==> config.mk <==
export PLATFORM = asap7
export DESIGN_NAME = sr04_echo_responder
export DESIGN_NICKNAME = d
export VERILOG_FILES = /design/src/rtl/sr04_pkg.sv /design/src/rtl/sr04_us_timer.sv /design/src/rtl/sr04_echo_responder.sv
export SDC_FILE = /design/constraint.sdc
export NUM_CORES = 1
export LEC_CHECK = 0
export BUFFER_PORTS_ARGS = -buffer_cell BUFx2_ASAP7_75t_R
export CAP_MARGIN = 20
export CORE_ASPECT_RATIO = 1.5
export CORE_MARGIN = 1
export CORE_UTILIZATION = 45
export CORNER = TC
export CTS_BUF_LIST = BUFx2_ASAP7_75t_R
export DETAILED_ROUTE_END_ITERATION = 8
export HOLD_SLACK_MARGIN = 8.0
export PLACE_DENSITY = 0.78
export SLEW_MARGIN = 30
export SYNTH_ARGS = -nofsm -noshare
export SYNTH_HDL_FRONTEND = slang
export SYNTH_HIERARCHICAL = 1
export SYNTH_MINIMUM_KEEP_SIZE = 0
export SYNTH_SLANG_ARGS = --single-unit
==> constraint.sdc <==
# times in ps, capacitances in fF
create_clock -name clk -period 806 [get_ports clk]
set_input_delay 161.2 -clock clk [delete_from_list [all_inputs] [get_ports clk]]
set_output_delay 161.2 -clock clk [all_outputs]
set_load 3 [all_outputs]
==> src/rtl/sr04_pkg.sv <==
// Shared state type, constants and echo-width helper for the HC-SR04 echo responder.
// The HOLDOFF state only exists when SR04_ECHO_HOLDOFF_EN is defined.
package sr04_pkg;

    localparam int CNT_W       = 16;
    localparam int DIST_W      = 9;
    localparam int US_PER_CM   = 58;
    localparam int MIN_DIST_CM = 2;
    localparam int MAX_DIST_CM = 400;

`ifdef SR04_ECHO_HOLDOFF_EN
    typedef enum logic [2:0] {
        S_IDLE,
        S_TRIG,
        S_BURST,
        S_ECHO,
        S_HOLDOFF
    } state_e;
`else
    typedef enum logic [2:0] {
        S_IDLE,
        S_TRIG,
        S_BURST,
        S_ECHO
    } state_e;
`endif

    // Out-of-range targets answer with the sensor's "no echo" timeout width.
    function automatic logic [CNT_W-1:0] echo_ticks(
        input logic [DIST_W-1:0] dist_cm,
        input logic [CNT_W-1:0]  timeout
    );
        if (dist_cm >= DIST_W'(MIN_DIST_CM) && dist_cm <= DIST_W'(MAX_DIST_CM))
            return CNT_W'(dist_cm) * CNT_W'(US_PER_CM);
        return timeout;
    endfunction

endpackage

==> src/rtl/sr04_us_timer.sv <==
// Microsecond tick counter with synchronous clear and a terminal-count strobe,
// shared by every timed state of the echo responder.
module sr04_us_timer
    import sr04_pkg::*;
(
    input  logic             clk,
    input  logic             rst,
    input  logic             clear_i,
    input  logic             tick_i,
    input  logic [CNT_W-1:0] limit_i,
    output logic [CNT_W-1:0] count_o,
    output logic             last_o
);

    logic [CNT_W-1:0] count_q, count_d;

    // NOTE: default assigned first so no path leaves count_d unassigned (no latch).
    always_comb begin
        count_d = count_q;
        if (clear_i)
            count_d = '0;
        else if (tick_i)
            count_d = count_q + 1'b1;
    end

    always_ff @(posedge clk) begin
        if (rst)
            count_q <= '0;
        else
            count_q <= count_d;
    end

    // Fires on the tick that completes limit_i counts so the owner leaves on that edge.
    assign last_o  = tick_i && (count_q == limit_i - 1'b1);
    assign count_o = count_q;

endmodule

==> src/rtl/sr04_echo_responder.sv <==
// HC-SR04 emulator: validates trigger width, waits the burst delay, then drives an
// echo proportional to distance. Define SR04_ECHO_HOLDOFF_EN for a post-echo holdoff.
module sr04_echo_responder
    import sr04_pkg::*;
#(
    parameter int MIN_TRIG_US = 10,
    parameter int BURST_US    = 200,
    parameter int TIMEOUT_US  = 38000,
    parameter int HOLDOFF_US  = 60000
) (
    input  logic              clk,
    input  logic              rst,
    input  logic              i_tick_1us,
    input  logic              i_trigger,
    input  logic [DIST_W-1:0] i_distance_cm,
    output logic              o_echo,
    output logic              o_busy,
    output logic              o_short_trig
);

    localparam logic [CNT_W-1:0] MIN_TRIG_C = CNT_W'(MIN_TRIG_US);
    localparam logic [CNT_W-1:0] BURST_C    = CNT_W'(BURST_US);
    localparam logic [CNT_W-1:0] TIMEOUT_C  = CNT_W'(TIMEOUT_US);
    localparam logic [CNT_W-1:0] HOLDOFF_C  = CNT_W'(HOLDOFF_US);

    state_e            state_q, state_d;
    logic              trig_q;
    logic [DIST_W-1:0] dist_q, dist_d;
    logic              echo_q, echo_d;
    logic              short_q, short_d;

    logic              tmr_clear, tmr_tick, tmr_last;
    logic [CNT_W-1:0]  tmr_count, tmr_limit;
    logic              trig_rise, trig_fall, trig_full;

    assign trig_rise = i_trigger && !trig_q;
    assign trig_fall = !i_trigger && trig_q;
    assign trig_full = (tmr_count >= MIN_TRIG_C);

    // Width measurement saturates; IDLE never counts.
    assign tmr_tick  = i_tick_1us && (state_q != S_IDLE) && !(state_q == S_TRIG && trig_full);
    assign tmr_clear = (state_d != state_q);

    always_comb begin
        tmr_limit = HOLDOFF_C;
        case (state_q)
            S_BURST: tmr_limit = BURST_C;
            S_ECHO:  tmr_limit = echo_ticks(dist_q, TIMEOUT_C);
            default: ;
        endcase
    end

    sr04_us_timer u_timer (
        .clk     (clk),
        .rst     (rst),
        .clear_i (tmr_clear),
        .tick_i  (tmr_tick),
        .limit_i (tmr_limit),
        .count_o (tmr_count),
        .last_o  (tmr_last)
    );

    always_comb begin
        state_d = state_q;
        dist_d  = dist_q;
        short_d = 1'b0;
        case (state_q)
            S_IDLE: if (trig_rise) state_d = S_TRIG;
            S_TRIG: begin
                if (trig_fall) begin
                    if (trig_full) begin
                        state_d = S_BURST;
                        dist_d  = i_distance_cm;
                    end else begin
                        state_d = S_IDLE;
                        short_d = 1'b1;
                    end
                end
            end
            S_BURST: if (tmr_last) state_d = S_ECHO;
`ifdef SR04_ECHO_HOLDOFF_EN
            S_ECHO:    if (tmr_last) state_d = S_HOLDOFF;
            S_HOLDOFF: if (tmr_last) state_d = S_IDLE;
`else
            S_ECHO:    if (tmr_last) state_d = S_IDLE;
`endif
            default: state_d = S_IDLE;
        endcase
        echo_d = (state_d == S_ECHO);
    end

    always_ff @(posedge clk) begin
        if (rst) begin
            state_q <= S_IDLE;
            trig_q  <= 1'b1;  // a trigger held through reset must not read as a fresh edge
            dist_q  <= '0;
            echo_q  <= 1'b0;
            short_q <= 1'b0;
        end else begin
            state_q <= state_d;
            trig_q  <= i_trigger;
            dist_q  <= dist_d;
            echo_q  <= echo_d;
            short_q <= short_d;
        end
    end

    assign o_echo       = echo_q;
    assign o_busy       = (state_q != S_IDLE);
    assign o_short_trig = short_q;

endmodule

==> Word-level counts from Yosys, hierarchy flattened <==
Index checks and enable logic that the tools add are counted.
{ "op_classes": {"n_addsub": 2, "multipliers": 1, "n_lt_le_gt_ge": 3, "eq_ne": 6, "n_mux": 12, "bitwise": 2, "n_reduce_logical": 15} }
{ "ops": {"columns": ["cell", "count"], "rows": [
  ["16-bit two-way mux", 2],
  ["16-bit one-hot mux with 2 select lines", 1],
  ["16-bit by 1-bit adder with 16-bit output, second input constant", 1],
  ["16-bit == test", 1],
  ["16-bit by 4-bit greater-or-equal comparator with 1-bit output, second input constant", 1],
  ["16-bit by 1-bit subtractor with 16-bit output, second input constant", 1],
  ["9-bit by 5-bit multiplier with 14-bit output, second input constant", 1],
  ["3-bit two-way mux", 4],
  ["3-bit one-hot mux with 4 select lines", 1],
  ["3-bit by 2-bit == test with 1-bit output, second input constant", 3],
  ["9-bit by 2-bit greater-or-equal comparator with 1-bit output, second input constant", 1],
  ["9-bit <= comparator, second input constant", 1],
  ["1-bit logical AND", 7],
  ["3-bit by 1-bit == test with 1-bit output, second input constant", 1],
  ["1-bit logical NOT", 3],
  ["3-bit logical NOT", 1],
  ["1-bit two-way mux", 3],
  ["3-bit != test", 1],
  ["3-bit AND reduction", 1],
  ["3-bit nonzero test", 1],
  ["3-bit OR reduction", 1],
  ["2-bit two-way mux", 1],
  ["1-bit inverter", 2],
  ["2-bit OR reduction", 1]
]} }
{ "word_totals": {"regBits": 31, "inputBits": 13, "word_cells": 47} }

==> Logic depth before layout (Yosys ltp) <==
Gate-level depths: netlist of run 1.
{ "logic_depth": {"word_depth": 13, "ltp_mapped": 22} }

==> By module <==
Netlist of run 1, hierarchy kept.
{ "by_module_without_submodules": {"columns": ["module", "n_inst", "cells_each", "area_each_um2", "seq_area_each_um2"], "rows": [
  ["sr04_echo_responder", 1, 239, 29.189, 4.082],
  ["sr04_us_timer", 1, 149, 17.569, 4.666]
]} }

==> Worst setup path after synthesis of run 1 <==
Ideal clock, no wire load.
{ "synth_timing": {"kind": "reg-to-reg", "from": "reg dist_q[3]", "to": "reg u_timer.count_q[14], in the netlist u_timer/count_o[14]", "setup_time_ps": 5.4, "arrival_ps": 844.6, "path_slack_ps": -44.0, "stages_incl_launch_ff": 23, "cell_sequence": "DFFHQNx1 > BUFx4f > INVx1 > FAx1 > NOR2x1 > FAx1 > NOR2x1 > MAJx2 > OR3x1 > AO32x1 > AND2x2 > XNOR2x1 > OA21x2 > OR5x1 > OR3x1 > XNOR2x2 > AND4x1 > AND4x1 > AND4x1 > AO21x1 > NOR2x1 > BUFx2 > AND2x2"} }
{ "synth_between": {"elab_chain_cells": 13, "elab_cells_between_ends": 17, "cone_classes": "add/sub (1); mul (1); order compare (2); eq/ne (2); mux (8); reduce/logical (3)"} }
{ "synth_lines": {"columns": ["element", "line_no", "source"], "rows": [
  ["start: declaration", "sr04_echo_responder.sv:28", "logic [DIST_W-1:0] dist_q, dist_d;"],
  ["start signal: assignment", "sr04_echo_responder.sv:102", "dist_q <= dist_d;"],
  ["parallel branches: the longest is 4 deep, another holds 9-bit by 5-bit multiplier with 14-bit output", null, null],
  ["16-bit two-way mux (*)", "sr04_pkg.sv:35", "return timeout;"],
  ["16-bit one-hot mux with 2 select lines (*)", "sr04_echo_responder.sv:46", "case (state_q)"],
  ["via tmr_limit[12]", "sr04_echo_responder.sv:33", "logic [CNT_W-1:0] tmr_count, tmr_limit;"],
  ["16-bit by 1-bit subtractor with 16-bit output (*)", "sr04_us_timer.sv:34", "assign last_o = tick_i && (count_q == limit_i - 1'b1);"],
  ["16-bit == test (*)", "sr04_us_timer.sv:34", null],
  ["1-bit logical AND (*)", "sr04_us_timer.sv:34", null],
  ["via tmr_last", "sr04_echo_responder.sv:32", "logic tmr_clear, tmr_tick, tmr_last;"],
  ["3-bit two-way mux, on equally long branches", "sr04_echo_responder.sv:85, sr04_echo_responder.sv:80", null],
  ["3-bit one-hot mux with 4 select lines (*)", "sr04_echo_responder.sv:67", "case (state_q)"],
  ["3-bit != test (*)", "sr04_echo_responder.sv:42", "assign tmr_clear = (state_d != state_q);"],
  ["via tmr_clear", "sr04_echo_responder.sv:32", null],
  ["2-bit OR reduction (no line) (*)", null, null],
  ["end signal: assignment", "sr04_us_timer.sv:30", "count_q <= count_d;"],
  ["end: declaration", "sr04_us_timer.sv:15", "logic [CNT_W-1:0] count_q, count_d;"]
]} }
Mark *: on every way through the listed nets, which the timed path passes. The select of a mux whose other input is x is not followed.
A chain may end at the register's enable or synchronous reset.

==> Worst setup path after layout of run 1 <==
{ "layout_timing": {"from": "reg dist_q[4]", "to": "reg u_timer.count_q[9], in the netlist u_timer/count_o[9]"} }
The elaborated chain is that of the path after synthesis.

==> metrics.txt, run 1 <==
share of layout cells above drive strength 1=37.9%; first-pass GRT wire length=1410 µm; design area=51.0 µm²; Ant. Diodes=0; # rows=45; Hold Path Depth=1; max incr delay on CP=85 ps; register-to-register setup slack=34 ps; critical path class=reg2reg; RD Place Congestion=0.562; Clock Path Buffers=2; htree depth=2; CP Data Required Time=856 ps; cell mode on critical path=AND4x1; I/O pins=16; PortBufs=15; Critical R2R Launch=dist_q[4]; CP endpoint kind=flop; Die W=10.3 µm; unrepaired setup endpoints after global routing=false; measured slew at the worst slew-check pin=171 ps; fin nets=440; Post-Syn Area=46.8 µm²; Setup Buffers After CTS=0; gate count after technology mapping=388; antenna-violating nets left=0; largest net degree at the start of global routing=20; routed vias=3394; Area Growth Syn to Fin=9.07%; Tot GR Track Use=7.12%; Max-slew headroom=46.6%; leakage power=0.0544 µW; fin crit share=95.8%; hold buffer count at CTS=0; Sink Count=30; maxcap violations=0; final hold violation count=0; CP max-delay cell=FAx1; Setup crit end=u_timer/count_o[9]; Vias/cell=6.69; simple-gate share of the synthesized area=32.2%; Min Clock Period, post-route=772 ps; Final Max Slew Viols=0; critical path fanouts, max=16; DR iter-0 viols=112; die area=149 µm²; PostCTS Resize Cnt=0; final hold slack=65.5 ps; CP startpoint=dist_q[4]; complex-gate fraction of the synthesized area=17.1%; ys async rst share=0%; Peak VDD IR=0.401 mV; DP Wirelength=715 µm; status=finished clean; cell area power density=1400 nW/µm²; Worst R2R Path Depth=19; crit-path cells=INVx2, FAx1, XOR2x2, FAx1, MAJx2, OR3x1, AO32x1, AND2x2, XNOR2x1, OA21x2, OR5x1, OR3x1, XNOR2x2, AND4x1, AND4x1, AND4x1, AO21x1, NOR2x2, AND2x2; TritonCTS clock tree=built; reg-to-reg endpoint=u_timer/count_o[9]; initial core utilization=46.6%; Adder-Cell Fraction of Synth Area=6.05%; placed cell areas=50.3 µm²; clock latency on the worst-skew pair=51 ps; Synth cell types=46; most frequent cells in the layout=INVx1 (45), DFFHQNx1 (30), NAND2x1 (28); Avg Inst Size Synth=0.121 µm²; vias in the first global route=3177; cts bufs inserted=5; largest family of logic cells by synthesized area=simple AND/OR/NAND/NOR gates; Main synth FF type=DFFHQNx1; final wirelength=856 µm; final setup fails=0; Die Ht=14.5 µm; synth warn=33; sequential fraction of the synthesis area=18.7%; setup TNS=0 ps; XOR/XNOR Fraction of Synth Area=17.0%; Fmax achieved=1300 MHz; DR WL/cell=1.69 µm; Startpoint Class=flop; area of the core=100 µm²; most common cell after layout, fill and taps aside=INVx1; # DRC=0; clock skew=4.14 ps; drt pass-1 iters=4; clock-pin slew on the worst setup and hold paths=29 ps; HP Class=reg2reg; Clock Tree Root=BUFx2; CP arrival=822 ps; total congestion overflow=0; Yosys reg bits=30
==> layout make-up <==
| cell class | instances | area (µm²) |
|---|---|---|
| Timing Repair Buffer | 32 | 2.58 |
| Clock buffer | 5 | 0.365 |
| Fill cell | 499 | 49.4 |
| Clock inverter | 2 | 0.117 |
| Sequential cell | 30 | 8.75 |
| Multi-Input combinational cell | 291 | 33.9 |
| Tie cell | 6 | 0.262 |
| Inverter | 51 | 2.38 |
| Tap cell | 90 | 2.62 |
==> state kept, by name (all words and copies together) (netlist names) <==
name and cells:
dist_q 9, o_echo 1, o_short_trig 1, state_q 2, trig_q 1, u_timer/count_o 16
==> synth_stat cells, types with 2 or more instances <==
library cell	number	area share [%]
AO22x1	4	1.1
AO32x1	3	0.75
OR5x1	9	2.2
MAJx2	6	1.7
OR4x1	14	3.1
BUFx2	5	0.78
OR3x1	22	4.1
AO31x2	3	1.5
DFFHQNx1	30	19
OA21x2	11	2.4
FAx1	10	4.4
XOR2x1	2	0.75
AND4x1	8	1.7
NAND2x1	28	5.2
OR2x2	13	2.4
NAND3x1	2	0.69
AND2x2	15	2.8
XNOR2x2	24	8.2
NOR2x1	12	2.2
AOI21x1	3	0.75
OA211x2	12	3.0
XOR2x2	18	6.2
AND3x1	25	4.7
BUFx6f	9	2.8
AO21x1	21	3.9
OA22x2	2	0.62
XNOR2x1	5	1.9
OAI21x1	4	1.0
INVx2	3	0.37
AOI211x1	2	0.75
NOR3x1	2	0.69
INVx1	47	4.4
==> report_power, final <==
part / switching [µW] / leakage, µW / internal [µW]
Clock: 15.5 / 0.000443 / 6.96
Sequential: 0.374 / 0.00657 / 43.9
Combinational: 2.55 / 0.0474 / 2.19
Total: 18.4 / 0.0544 / 53.1
==> metal layers <==
metal | GRT usage [%] | vias to the layer above | routed length [µm] | part of all wire [%]
M2 | 12.9 | 1868 | 281 | 33
M1 | - | 1358 | - | -
M4 | 1.70 | 22 | 47 | 5.5
M3 | 17.2 | 146 | 501 | 59
M6 | 0 | 0 | 0 | 0
M5 | 2.05 | 0 | 25 | 2.9
M7 | 0 | - | 0 | 0
==> stage by stage <==
stage | setup slack [ps] | total power, µW | util (%) | cells
floorplan | 0.413 | 49.7 | - | 393
global placement | 39.2 | 50.9 | 50.1 | 497
detailed placement | 24.5 | 51.0 | 50.1 | 497
CTS | 21.7 | 71.9 | 50.5 | 504
global route | 6.66 | 73.2 | 50.8 | 507
finish | 33.9 | 71.6 | 50.8 | 507
==> worst max-delay path, delay by kind of cell, from the launching register on <==
family | cells | cell delay, ps
fa+ha+maj | 3 | 203
flops | 1 | 72
simple gates | 9 | 295
buf+inv | 1 | 23
xor+xnor | 3 | 89
compound gates | 3 | 85
==> how the worst min path moves through the flow <==
stage / startpoint / to / slack (ps)
after floorplan: u_timer/count_o[11] / u_timer/count_o[11] / 60
final: u_timer/count_o[11] / u_timer/count_o[11] / 65
after global routing: u_timer/count_o[11] / u_timer/count_o[11] / 70
after global placement: u_timer/count_o[11] / u_timer/count_o[11] / 64
after CTS: u_timer/count_o[11] / u_timer/count_o[11] / 64
after detailed placement: u_timer/count_o[11] / u_timer/count_o[11] / 65
==> cell families (layout without fill, tap and decap cells) <==
logic type	after synthesis	count (layout)
XOR/XNOR	49	49
AO/OA/AOI/OAI	69	69
adder cells (fa/ha/maj)	16	16
other	1	6
buffers and inverters	66	90
AND/OR/NAND/NOR	157	157
flip-flops	30	30
Power figures use the tool's default switching activity.
==> run 2: changes to the inputs <==
--- a/config.mk
+++ b/config.mk
@@ -7,7 +7,7 @@
 export LEC_CHECK = 0
 export BUFFER_PORTS_ARGS = -buffer_cell BUFx2_ASAP7_75t_R
 export CAP_MARGIN = 20
-export CORE_ASPECT_RATIO = 1.5
+export CORE_ASPECT_RATIO = 0.7
 export CORE_MARGIN = 1
 export CORE_UTILIZATION = 45
 export CORNER = TC
==> run 2 against run 1 <==
Net effect: non-clock buffer count unchanged; wire length increased by 3.7%; final cell count decreased by 5.3%; utilization fell by 1.4 points.
==> metrics.txt, run 2 (same netlist as run 1, synthesis figures left out) <==
max incr delay on CP=73 ps; status=finished clean; TritonCTS clock tree=built; Util after Layout=49.4%; Worst R2R Path Depth=19; critical path fanouts, max=16; Tot Pwr=74.1 µW; Die W=14.2 µm; crit-path leading delay family=simple AND/OR/NAND/NOR gates; fillers=507; dpl cells=468; CP Data Required Time=856 ps; most common cell after layout, fill and taps aside=INVx1; RD Place Congestion=0.561; htree depth=2; share of layout cells above drive strength 1=38.3%; register-to-register setup slack=25 ps; M2 WL=387 µm; HP Class=reg2reg; CP Buf/Inv Count=1; final wirelength=888 µm; placed cell areas=49.4 µm²; Fmax achieved=1280 MHz; Hold Path Depth=1; DR WL/cell=1.85 µm; fin crit share=96.9%; initial core utilization=46.0%; Tot GR Track Use=7.55%; most frequent cells in the layout=INVx1 (45), DFFHQNx1 (29), NAND2x1 (28); # rows=31; design area=50.3 µm²; Ant. Diodes=0; unrepaired setup endpoints after global routing=false; clock skew=6.30 ps; leakage power=0.0546 µW; die area=149 µm²; routed wire length on M3=403 µm; Peak VDD IR=0.465 mV; # DRC=0; largest net degree at the start of global routing=20; drt pass-1 iters=4; maxcap violations=0; Die Ht=10.5 µm; cell area power density=1470 nW/µm²; PortBufs=15; routed vias=3495; Min Clock Period, post-route=781 ps; Area Growth Syn to Fin=7.55%; hold endpoint=u_timer/count_o[11]; Hold Path Origin=u_timer/count_o[11]; antenna-violating nets left=0; clock latency on the worst-skew pair=55 ps; critical path class=reg2reg; Final Max Slew Viols=0; I/O pins=16; area of the core=102 µm²; CP endpoint kind=flop; final hold violation count=0; measured slew at the worst slew-check pin=173 ps; cell mode on critical path=AND4x1; Finished Layout Cells=480; setup TNS=0 ps; Max-slew headroom=46.0%; Critical R2R Launch=dist_q[5]; max reg flops=16; CP arrival=831 ps; fin nets=440; total congestion overflow=0; DP Wirelength=722 µm; reg-to-reg endpoint=u_timer/count_o[9]; cts bufs inserted=5; CP max-delay cell=FAx1; Startpoint Class=flop; DR iter-0 viols=76; clock-pin slew on the worst setup and hold paths=32 ps; Clock Tree Root=BUFx2; Vias/cell=7.28; final setup fails=0; Clock Path Buffers=2; M4 WL=83 µm; first-pass GRT wire length=1450 µm; Sink Count=30; crit-path cells=INVx2, FAx1, XOR2x2, FAx1, MAJx2, OR3x1, AO32x1, AND2x2, XNOR2x1, OA21x2, OR5x1, OR3x1, XNOR2x2, AND4x1, AND4x1, AND4x1, AO21x1, NOR2x2, AND2x2; vias in the first global route=3152
## run 2: worst max path at each step
stage,slack [ps],depth (start not counted),endpoint,start
after floorplan,0.4,22,u_timer/count_o[14],dist_q[3]
after detailed placement,23,18,u_timer/count_o[9],dist_q[5]
after CTS,14,18,u_timer/count_o[9],dist_q[5]
after global placement,31,18,u_timer/count_o[9],dist_q[3]
after global routing,4,19,u_timer/count_o[9],dist_q[5]
final,25,19,u_timer/count_o[9],dist_q[5]
## run 2: timing repair
item                       4_1_cts  5_1_grt
hold buffers                     0        0
gates resized for setup          0        1
setup buffers                    0        4
setup endpoints to repair        0       16
## run 2: per-stage QoR
step	hold slack (ps)	setup WS, ps
after floorplan	59.8	0.413
after global placement	62.7	30.7
after detailed placement	64.6	22.6
after CTS	63.8	13.7
after global routing	66.3	4.28
final	63.9	25.3
## run 2: routing by layer
| metal | global-route usage [%] | up-vias | part of all wire (%) |
|---|---|---|---|
| M5 | 1.36 | 2 | 1.2 |
| M7 | 0 | - | 0 |
| M6 | 0 | 0 | 0.23 |
| M2 | 19.9 | 1928 | 44 |
| M4 | 2.12 | 16 | 9.3 |
| M1 | - | 1357 | - |
| M3 | 13.5 | 192 | 45 |
## run 2: where the power goes
| group | total [µW] | switching (µW) | internal, µW |
|---|---|---|---|
| Combinational | 4.80 | 2.56 | 2.19 |
| Clock | 25.0 | 17.4 | 7.61 |
| Sequential | 44.3 | 0.376 | 43.9 |
| Total | 74.1 | 20.3 | 53.7 |
## run 2: area by class of cell
type,instances,area [µm²],share of cell area [%]
clock inverter,3,0.204,0.406
sequential,30,8.76,17.4
tie,6,0.262,0.522
tap,62,1.81,3.60
timing repair buffer,32,2.58,5.13
clock buffer,5,0.365,0.725
inverter,51,2.38,4.73
multi-input combinational,291,33.9,67.5
==> run 3: changes to the inputs <==
--- a/config.mk
+++ b/config.mk
@@ -5,6 +5,7 @@
 export SDC_FILE = /design/constraint.sdc
 export NUM_CORES = 1
 export LEC_CHECK = 0
+export ABC_AREA = 1
 export BUFFER_PORTS_ARGS = -buffer_cell BUFx2_ASAP7_75t_R
 export CAP_MARGIN = 20
 export CORE_ASPECT_RATIO = 0.7
==> run 3 against run 2 <==
Net effect: highest routed layer is now M5; synthesized cell count rose by 12%; utilization is 2.4 points higher; critical path type unchanged; register-to-register slack got worse by 12 ps.
==> metrics.txt, run 3 <==
status=finished clean; drt pass-1 iters=4; DR iter-0 viols=50; Clock Path Buffers=2; Vias/cell=6.56; CP Data Required Time=847 ps; fin crit share=98.3%; M4 WL=86 µm; largest net degree at the start of global routing=20; leakage power=0.0628 µW; Post-Syn Area=51.7 µm²; # rows=32; Main synth FF type=DFFHQNx1; clock-pin slew on the worst setup and hold paths=34 ps; clock latency on the worst-skew pair=53 ps; PortBufs=15; most common cell after layout, fill and taps aside=INVx1; measured slew at the worst slew-check pin=155 ps; hold buffer count at CTS=0; Post-synth top cells=INVx1 (56), NOR2x1 (46), NAND2x1 (38), DFFHQNx1 (30), OAI21x1 (28); RD Place Congestion=0.578; critical path class=reg2reg; post-synth top area cell=DFFHQNx1; sequential share of power=58.2%; max incr delay on CP=73 ps; unrepaired setup endpoints after global routing=true; Tot GR Track Use=6.98%; die area=162 µm²; Logic pwr share=9.3%; initial core utilization=47.0%; htree depth=2; M2 WL=373 µm; CP endpoint kind=flop; Synth cell types=44; Final Max Slew Viols=0; Ant. Diodes=0; DP Wirelength=761 µm; routed wire length on M3=420 µm; fillers=533; register-to-register setup slack=14 ps; antenna-violating nets left=0; Area Growth Syn to Fin=10.4%; CP arrival=833 ps; Util after Layout=51.8%; HP Class=reg2reg; final hold violation count=0; clock skew=5.56 ps; Yosys reg bits=30; maxcap violations=0; fin nets=507; most frequent cells in the layout=INVx1 (54), NOR2x1 (44), NAND2x1 (38); gate count after technology mapping=436; synth warn=33; # DRC=0; Worst R2R Path Depth=29; vias in the first global route=3359; Sink Count=30; Avg Inst Size Synth=0.119 µm²; P_int=54.5 µW; final setup fails=0; max reg flops=16; Psw=21.3 µW; final wirelength=888 µm; cell with the most instances after synthesis=INVx1; cell area power density=1330 nW/µm²; Mapped Nets=459; cell mode on critical path=NOR2x1; first-pass GRT wire length=1500 µm; Clock Tree Root=BUFx2; Hold Path Depth=2; Synth top area share=16.9%; CP max-delay cell=DFFHQNx2; Max-slew headroom=51.6%; share of layout cells above drive strength 1=39.8%; setup TNS=0 ps; TritonCTS clock tree=built; cts bufs inserted=5; Min Clock Period, post-route=792 ps; I/O pins=16; sequential fraction of the synthesis area=16.9%; Clk pwr share=32.5%; ys async rst share=0%; routed vias=3601; synth top area cells=DFFHQNx1 (17%), NOR2x1 (7.8%), NAND2x1 (6.4%), OAI21x1 (6.3%), AOI21x1 (5.9%); DR WL/cell=1.62 µm; critical path fanouts, max=8; Die Ht=11.0 µm; Peak VDD IR=0.545 mV; Startpoint Class=flop; Fmax achieved=1260 MHz; Die W=14.8 µm; area of the core=110 µm²; Sw Share=28.1%; total congestion overflow=0
-- run 3: cell count changes after synthesis, moves of 8 or more --
cell / change
AOI21x1: +23
OR2x2: -8
OR4x1: -10
OAI21x1: +24
OR3x1: -17
AND3x1: -11
OR5x1: -9
NAND2x1: +10
INVx1: +9
NOR2x1: +34
AND2x2: +8
XNOR2x2: -12
-- run 3: path summary, 6_finish.rpt --
check	from	endpoint
max	dist_q[4]	u_timer/count_o[1]
min	u_timer/count_o[14]	u_timer/count_o[14]
max reg2reg	dist_q[4]	u_timer/count_o[1]
min reg2reg	u_timer/count_o[14]	u_timer/count_o[14]
-- run 3: kinds of logic after synthesis --
group	synth area share, %
xor+xnor	9.98
simple gates	36.4
compound gates	22.4
flops	16.9
fa+ha+maj	4.20
buf+inv	10.0
other cells	0.0846
-- run 3: metal layers --
layer | part of all wire [%] | up-vias | track usage [%]
M7 | 0 | - | 0
M6 | 0 | 0 | 0
M5 | 1.0 | 0 | 1.27
M4 | 9.7 | 10 | 2.18
M3 | 47 | 187 | 12.9
M2 | 42 | 1928 | 17.7
M1 | - | 1476 | -
-- run 3: area by class of cell --
cell class	instances	area, µm²	area share, %
Inverter	67	3.32	5.83
Multi-Input combinational cell	325	37.8	66.3
Clock buffer	5	0.365	0.639
Tie cell	1	0.0437	0.0766
Tap cell	64	1.87	3.27
Clock inverter	3	0.204	0.358
Sequential cell	30	8.79	15.4
Timing Repair Buffer	54	4.62	8.10
-- run 3: through the flow --
step	area, µm²	total power [µW]	setup slack (ps)	hold slack (ps)	std cells
after floorplan	51.8	51.0	-5.82	68.3	436
after global placement	54.4	52.3	-27.9	72.7	519
after detailed placement	54.4	52.4	-47.0	73.8	519
after CTS	55.7	75.2	0.658	73.3	535
after global routing	57.1	77.5	-14.8	74.6	549
final	57.1	75.9	13.7	71.3	549
-- run 3: power by group through the flow --
stage / Combinational, µW / Sequential, µW / Clock [µW]
final: 7.06 / 44.2 / 24.7
after global routing: 7.41 / 44.2 / 25.9
after CTS: 6.30 / 44.2 / 24.7
after detailed placement: 6.30 / 46.1 / 0
after global placement: 6.18 / 46.1 / 0
after floorplan: 4.90 / 46.1 / 0
-- run 3: critical path, delay by kind of cell (launching register included) --
kind / cells / cell delay (ps)
compound gates: 8 / 168
buf+inv: 7 / 146
fa+ha+maj: 2 / 112
flops: 1 / 73
xor+xnor: 1 / 31
simple gates: 11 / 243
-- run 3: what timing repair did --
item,4_1_cts,5_1_grt
pin swaps,5,8
setup endpoints to repair,16,16
setup buffers,8,14
resized for setup,3,2
